===== src/rtl/stack_access_unit_if.sv =====
// Bundle of the core-side request/response signals, the stack pointer hookup
// and the 16-bit data memory port used by stack_access_unit.
interface stack_access_if #(
   parameter int ADDR_W = 20
);
   logic              req;
   logic [1:0]        op;
   logic [31:0]       wdata;
   logic [31:0]       sp_in;
   logic              busy;
   logic              done;
   logic              err;
   logic [31:0]       rdata;
   logic [2:0]        sp_ctrl;
   logic [ADDR_W-1:0] mem_addr;
   logic [15:0]       mem_wdata;
   logic              mem_we;
   logic              mem_re;
   logic [15:0]       mem_rdata;

   modport slave (
      input  req, op, wdata, sp_in, mem_rdata,
      output busy, done, err, rdata, sp_ctrl, mem_addr, mem_wdata, mem_we, mem_re
   );

   modport master (
      output req, op, wdata, sp_in, mem_rdata,
      input  busy, done, err, rdata, sp_ctrl, mem_addr, mem_wdata, mem_we, mem_re
   );
endinterface


===== src/rtl/stack_access_unit.sv =====
// Push/pop sequencer: splits 32-bit stack values into two 16-bit memory
// accesses and pulses the stack pointer control once per completed transaction.
module stack_access_unit #(
   parameter int                ADDR_W      = 20,
   parameter logic [ADDR_W-1:0] STACK_TOP   = '1,
   parameter logic [ADDR_W-1:0] STACK_LIMIT = '0
) (
   input  logic          clk,
   input  logic          Rst,
   stack_access_if.slave bus
);

   typedef enum logic [2:0] {
      IDLE, WR_HI, WR_LO, RD_1, RD_2, RD_CAP, DONE
   } state_t;

   localparam logic [2:0] SP_HOLD = 3'b000;
   localparam logic [2:0] SP_INC2 = 3'b001;
   localparam logic [2:0] SP_DEC2 = 3'b010;
   localparam logic [2:0] SP_INC1 = 3'b011;
   localparam logic [2:0] SP_DEC1 = 3'b100;

   localparam logic [ADDR_W-1:0] A_ONE = ADDR_W'(1);
   localparam logic [ADDR_W-1:0] A_TWO = ADDR_W'(2);
   localparam logic [ADDR_W:0]   X_ONE = (ADDR_W+1)'(1);
   localparam logic [ADDR_W:0]   X_TWO = (ADDR_W+1)'(2);

   state_t            state_q, state_d;
   logic [ADDR_W-1:0] base_q, base_d;
   logic [1:0]        op_q, op_d;
   logic [31:0]       wdata_q, wdata_d;
   logic              err_q, err_d;
   logic [31:0]       rdata_q, rdata_d;

   logic [ADDR_W:0]   base_x, n_x;
   logic              bound_err;
   logic              unused_sp_hi;

   assign unused_sp_hi = ^bus.sp_in[31:ADDR_W];

   // One extra bit keeps base+n and LIMIT+n-1 from wrapping at the address ends.
   assign base_x    = {1'b0, bus.sp_in[ADDR_W-1:0]};
   assign n_x       = bus.op[0] ? X_TWO : X_ONE;
   assign bound_err = bus.op[1] ? ((base_x + n_x) > {1'b0, STACK_TOP})
                                : (base_x < ({1'b0, STACK_LIMIT} + n_x - X_ONE));

   always_ff @(posedge clk) begin
      if (Rst) begin
         state_q <= IDLE;
         err_q   <= 1'b0;
         rdata_q <= 32'h0;
      end else begin
         state_q <= state_d;
         err_q   <= err_d;
         rdata_q <= rdata_d;
      end
   end

   always_ff @(posedge clk) begin
      base_q  <= base_d;
      op_q    <= op_d;
      wdata_q <= wdata_d;
   end

   always_comb begin
      state_d = state_q;
      base_d  = base_q;
      op_d    = op_q;
      wdata_d = wdata_q;
      err_d   = err_q;
      rdata_d = rdata_q;
      case (state_q)
         IDLE: begin
            if (bus.req) begin
               base_d  = bus.sp_in[ADDR_W-1:0];
               op_d    = bus.op;
               wdata_d = bus.wdata;
               err_d   = bound_err;
               if (bound_err)      state_d = DONE;
               else if (bus.op[1]) state_d = RD_1;
               else if (bus.op[0]) state_d = WR_HI;
               else                state_d = WR_LO;
            end
         end
         WR_HI:  state_d = WR_LO;
         WR_LO:  state_d = DONE;
         RD_1:   state_d = op_q[0] ? RD_2 : RD_CAP;
         RD_2: begin
            rdata_d[15:0] = bus.mem_rdata;
            state_d       = RD_CAP;
         end
         RD_CAP: begin
            if (op_q[0]) rdata_d[31:16] = bus.mem_rdata;
            else         rdata_d        = {16'h0, bus.mem_rdata};
            state_d = DONE;
         end
         DONE:    state_d = IDLE;
         default: state_d = IDLE;
      endcase
   end

   always_comb begin
      bus.mem_addr  = '0;
      bus.mem_wdata = 16'h0;
      bus.mem_we    = 1'b0;
      bus.mem_re    = 1'b0;
      bus.sp_ctrl   = SP_HOLD;
      case (state_q)
         WR_HI: begin
            bus.mem_addr  = base_q;
            bus.mem_wdata = wdata_q[31:16];
            bus.mem_we    = 1'b1;
         end
         WR_LO: begin
            bus.mem_addr  = op_q[0] ? (base_q - A_ONE) : base_q;
            bus.mem_wdata = wdata_q[15:0];
            bus.mem_we    = 1'b1;
            bus.sp_ctrl   = op_q[0] ? SP_DEC2 : SP_DEC1;
         end
         RD_1: begin
            bus.mem_addr = base_q + A_ONE;
            bus.mem_re   = 1'b1;
            bus.sp_ctrl  = op_q[0] ? SP_HOLD : SP_INC1;
         end
         RD_2: begin
            bus.mem_addr = base_q + A_TWO;
            bus.mem_re   = 1'b1;
            bus.sp_ctrl  = SP_INC2;
         end
         default: ;
      endcase
   end

   assign bus.busy  = (state_q != IDLE);
   assign bus.done  = (state_q == DONE);
   assign bus.err   = (state_q == DONE) && err_q;
   assign bus.rdata = rdata_q;

endmodule


===== src/flat_wrapper.sv =====
// flat-port wrapper written by rule: the top's interface ports become plain ports
module stack_access_unit_flat 
#(
   parameter int                ADDR_W      = 20,
   parameter logic [ADDR_W-1:0] STACK_TOP   = '1,
   parameter logic [ADDR_W-1:0] STACK_LIMIT = '0
)
  (clk, Rst, bus_req, bus_op, bus_wdata, bus_sp_in, bus_mem_rdata, bus_busy, bus_done, bus_err, bus_rdata, bus_sp_ctrl, bus_mem_addr, bus_mem_wdata, bus_mem_we, bus_mem_re);
  stack_access_if #(.ADDR_W(ADDR_W)) bus_i ();
  input  logic clk;
  input  logic Rst;
  input wire logic [$bits(bus_i.req)-1:0] bus_req;
  input wire logic [$bits(bus_i.op)-1:0] bus_op;
  input wire logic [$bits(bus_i.wdata)-1:0] bus_wdata;
  input wire logic [$bits(bus_i.sp_in)-1:0] bus_sp_in;
  input wire logic [$bits(bus_i.mem_rdata)-1:0] bus_mem_rdata;
  output wire logic [$bits(bus_i.busy)-1:0] bus_busy;
  output wire logic [$bits(bus_i.done)-1:0] bus_done;
  output wire logic [$bits(bus_i.err)-1:0] bus_err;
  output wire logic [$bits(bus_i.rdata)-1:0] bus_rdata;
  output wire logic [$bits(bus_i.sp_ctrl)-1:0] bus_sp_ctrl;
  output wire logic [$bits(bus_i.mem_addr)-1:0] bus_mem_addr;
  output wire logic [$bits(bus_i.mem_wdata)-1:0] bus_mem_wdata;
  output wire logic [$bits(bus_i.mem_we)-1:0] bus_mem_we;
  output wire logic [$bits(bus_i.mem_re)-1:0] bus_mem_re;
  assign bus_i.req = bus_req;
  assign bus_i.op = bus_op;
  assign bus_i.wdata = bus_wdata;
  assign bus_i.sp_in = bus_sp_in;
  assign bus_i.mem_rdata = bus_mem_rdata;
  assign bus_busy = bus_i.busy;
  assign bus_done = bus_i.done;
  assign bus_err = bus_i.err;
  assign bus_rdata = bus_i.rdata;
  assign bus_sp_ctrl = bus_i.sp_ctrl;
  assign bus_mem_addr = bus_i.mem_addr;
  assign bus_mem_wdata = bus_i.mem_wdata;
  assign bus_mem_we = bus_i.mem_we;
  assign bus_mem_re = bus_i.mem_re;
  stack_access_unit #(.ADDR_W(ADDR_W), .STACK_TOP(STACK_TOP), .STACK_LIMIT(STACK_LIMIT)) u_core (.clk(clk), .Rst(Rst), .bus(bus_i));
endmodule

===== config.mk =====
export PLATFORM = asap7
export DESIGN_NAME = stack_access_unit_flat
export DESIGN_NICKNAME = d
export VERILOG_FILES = /design/src/rtl/stack_access_unit_if.sv /design/src/rtl/stack_access_unit.sv /design/src/flat_wrapper.sv
export SDC_FILE = /design/constraint.sdc
export NUM_CORES = 1
export LEC_CHECK = 0
export BUFFER_PORTS_ARGS = -buffer_cell BUFx4_ASAP7_75t_R
export CORE_ASPECT_RATIO = 1.4
export CORE_MARGIN = 1.5
export CORE_UTILIZATION = 37
export CORNER = TC
export CTS_CLUSTER_SIZE = 8
export DETAILED_ROUTE_END_ITERATION = 10
export PLACE_DENSITY = 0.65
export SLEW_MARGIN = 20
export SYNTH_ARGS = -nofsm -noshare
export SYNTH_HDL_FRONTEND = slang
export SYNTH_SLANG_ARGS = --single-unit

===== constraint.sdc =====
# times in ps, capacitances in fF
create_clock -name clk -period 350 [get_ports clk]
set_clock_uncertainty 20 [all_clocks]
set_input_delay 70 -clock clk [delete_from_list [all_inputs] [get_ports clk]]
set_output_delay 70 -clock clk [all_outputs]
set_load 5 [all_outputs]

==> metrics <==
GP Congestion 0.569; die height 20.0 um; critical path startpoint u_core.base_q[1]; Post-synth top cells 89 x DFFHQNx1, 77 x INVx1, 68 x AO21x1, 65 x NOR2x1, 41 x BUFx2; Final setup viols 41; dominant cell type by area after synthesis DFFHQNx1; Syn Area/Cell 0.118 um2; Total Power 1.98 mW; clock latency on the worst-skew pair 67 ps; DR WL M4 259 um; DRC Markers 0; Post-synth top flop DFFHQNx1; First DRT Iteration DRCs 148; Slew headroom 0.624; Routed M3 length 1.13 mm; leakage power around 120 nW; async set-or-reset flop fraction in the synthesized netlist 0; HP Class in -> reg; critical path arrival 356 ps; CTS tree done; vias in the first global route roughly 6.7k; layout net count 960; largest net degree at the start of global routing 63; max cap viols 0; crit start category flip-flop; crit-path max FO 5; detailed-route wire length per cell 2.19 um; total grt overflow 0; # hold bufs at CTS 0; fin crit share 1.28; DIE WIDTH 15.2 um; Power Dens Cells 18000 nW/um2; number of CTS-inserted buffers 9; Clock Pin Slew Worst Setup and Hold Paths 29 ps; Layout area overhead 43.5%; WS Path Type reg -> out; CTS Sinks between 80 and 90; Area contributors post-synth DFFHQNx1 34%, AO21x1 7.8%, NOR2x1 7.4%, INVx1 4.4%, OA21x2 4.1%; Total Die Area 304 um2; Antenna diodes 0; RSZ-0062 raised after global routing yes; maximum root-to-sink buffer count 2; # H-tree levels 3; fill cell count 1013; Synth top area share 0.338; Final Hold Fails 0; first-pass GRT wire length 3.38 mm; top-count cell post-synth DFFHQNx1; status complete, but fails checks; CTS Root Cell BUFx4; HPWL Detailed 1.71 mm; WL M2 718 um; Reg2Reg Setup Slack 12 ps; Final WS setup -96.4 ps; Seq cells post-synth 89; placement row count 62; Cells after Synth 648; IO Pins 161; Hold Startpoint bus_wdata[11]; core area 203 um2; setup TNS -2646 ps; crit end category output pin; Final min period approximately 450 ps; initial core utilization 0.377; synth warn 1; synthesized cell area 76.7 um2; syn nets between 700 and 800; Distinct cells, synth 39; DR vias/cell 6.88; fmax 2.24 GHz; PortBufs 148; Global Route Usage Sum 0.0859; Routed Antenna Nets 0; WL final approximately 2.2 mm; vias post-DR 6909; peak supply drop 0.00609 V; Final Max Tran Viols 0; worst r2r src u_core.state_q[1]; fraction of layout cells with a size suffix above 1 0.459; post-synthesis sequential area ratio 0.338; worst slew pin tran 120 ps; CP Data Required Time about 260 ps; TritonRoute pass-1 iters 3; violated checks negative setup slack
worst paths after layout:
check	cells after the start	to
setup reg to reg	9	u_core.wdata_q[1]
hold / removal	2	u_core.wdata_q[11]
hold reg to reg	2	u_core.wdata_q[5]
setup / recovery	7	bus_mem_addr[14]
report_power, final:
part           leakage (nW)  total (mW)  switching [mW]  internal [mW]
clock network          2.73       0.211           0.115         0.0957
logic                  92.5        1.19           0.573          0.617
registers              20.1       0.581          0.0958          0.486
total                   115        1.98           0.784           1.20
cell usage in the layout (no fill, tap or decap), drive strengths merged, types with 14 or more instances in the layout:
cell / synthesis / final
AO21: 68 / 68
INV: 78 / 82
OA21: 31 / 31
AND2: 18 / 18
NOR2: 65 / 65
BUF: 53 / 279
OAI22: 17 / 17
AND3: 32 / 32
AO221: 14 / 14
NAND2: 33 / 33
OA211: 21 / 21
DFFHQN: 89 / 89
OR4: 14 / 14
OR3: 33 / 33
timing repair:
item,in CTS,in global routing
pin swaps,41,26
cloned,3,0
gates resized for setup,129,42
setup buffers,18,13
endpoints found under the setup margin,42,44
layout make-up:
type / count / area (um2) / area share
clock inverter: 5 / 0.714 / 0.00649
sequential: 89 / 26.0 / 0.236
inverter: 78 / 3.51 / 0.0319
tap: 124 / 3.62 / 0.0328
multi-input combinational: 429 / 45.1 / 0.410
timing repair buffer: 268 / 29.6 / 0.269
clock buffer: 11 / 1.56 / 0.0142
cells by family (layout without fill, tap and decap cells):
| kind of cell | after synthesis | in the layout | synth area share |
|---|---|---|---|
| xor gates and xnor gates | 4 | 4 | 0.00836 |
| buffers and inverters | 131 | 362 | 0.0999 |
| AOI/OAI and AO/OA | 186 | 186 | 0.269 |
| DFF | 89 | 89 | 0.338 |
| and+or+nand+nor | 238 | 239 | 0.285 |
flip-flops by register name, indices dropped and copies added (netlist names):
signal            cells
u_core.wdata_q       32
u_core.err_q          1
u_core.op_q           1
u_core.state_q        3
u_core.base_q        20
u_core.bus.rdata     32
per-layer routing:
metal	vias up	global-route usage	part of all wire
M2	3676	0.162	0.33
M6	0	0	0
M7	-	0	0
M4	90	0.0446	0.12
M1	2720	-	-
M5	0	0.0291	0.043
M3	423	0.182	0.51
stage by stage:
step / hold WS (ps) / std cells / area [um2] / util / setup WS (ps)
after global placement: 48.2 / 960 / 100 / 0.492 / -36.1
after detailed placement: 48.8 / 960 / 100 / 0.492 / -38.5
after global routing: 0.766 / 1004 / 110 / 0.541 / -105
after floorplan: 46.9 / 648 / 77.2 / - / -14.0
final: 6.86 / 1004 / 110 / 0.541 / -96.4
after CTS: 5.57 / 997 / 108 / 0.532 / -95.5
critical path, stage by stage (launching register included):
cell	delay, ps
DFFHQNx1	70
BUFx3	29
OR5x1	49
OR2x2	28
AO221x1	33
AO221x1	33
AO22x2	27
BUFx6f	20
Power figures use the tool's default switching activity.
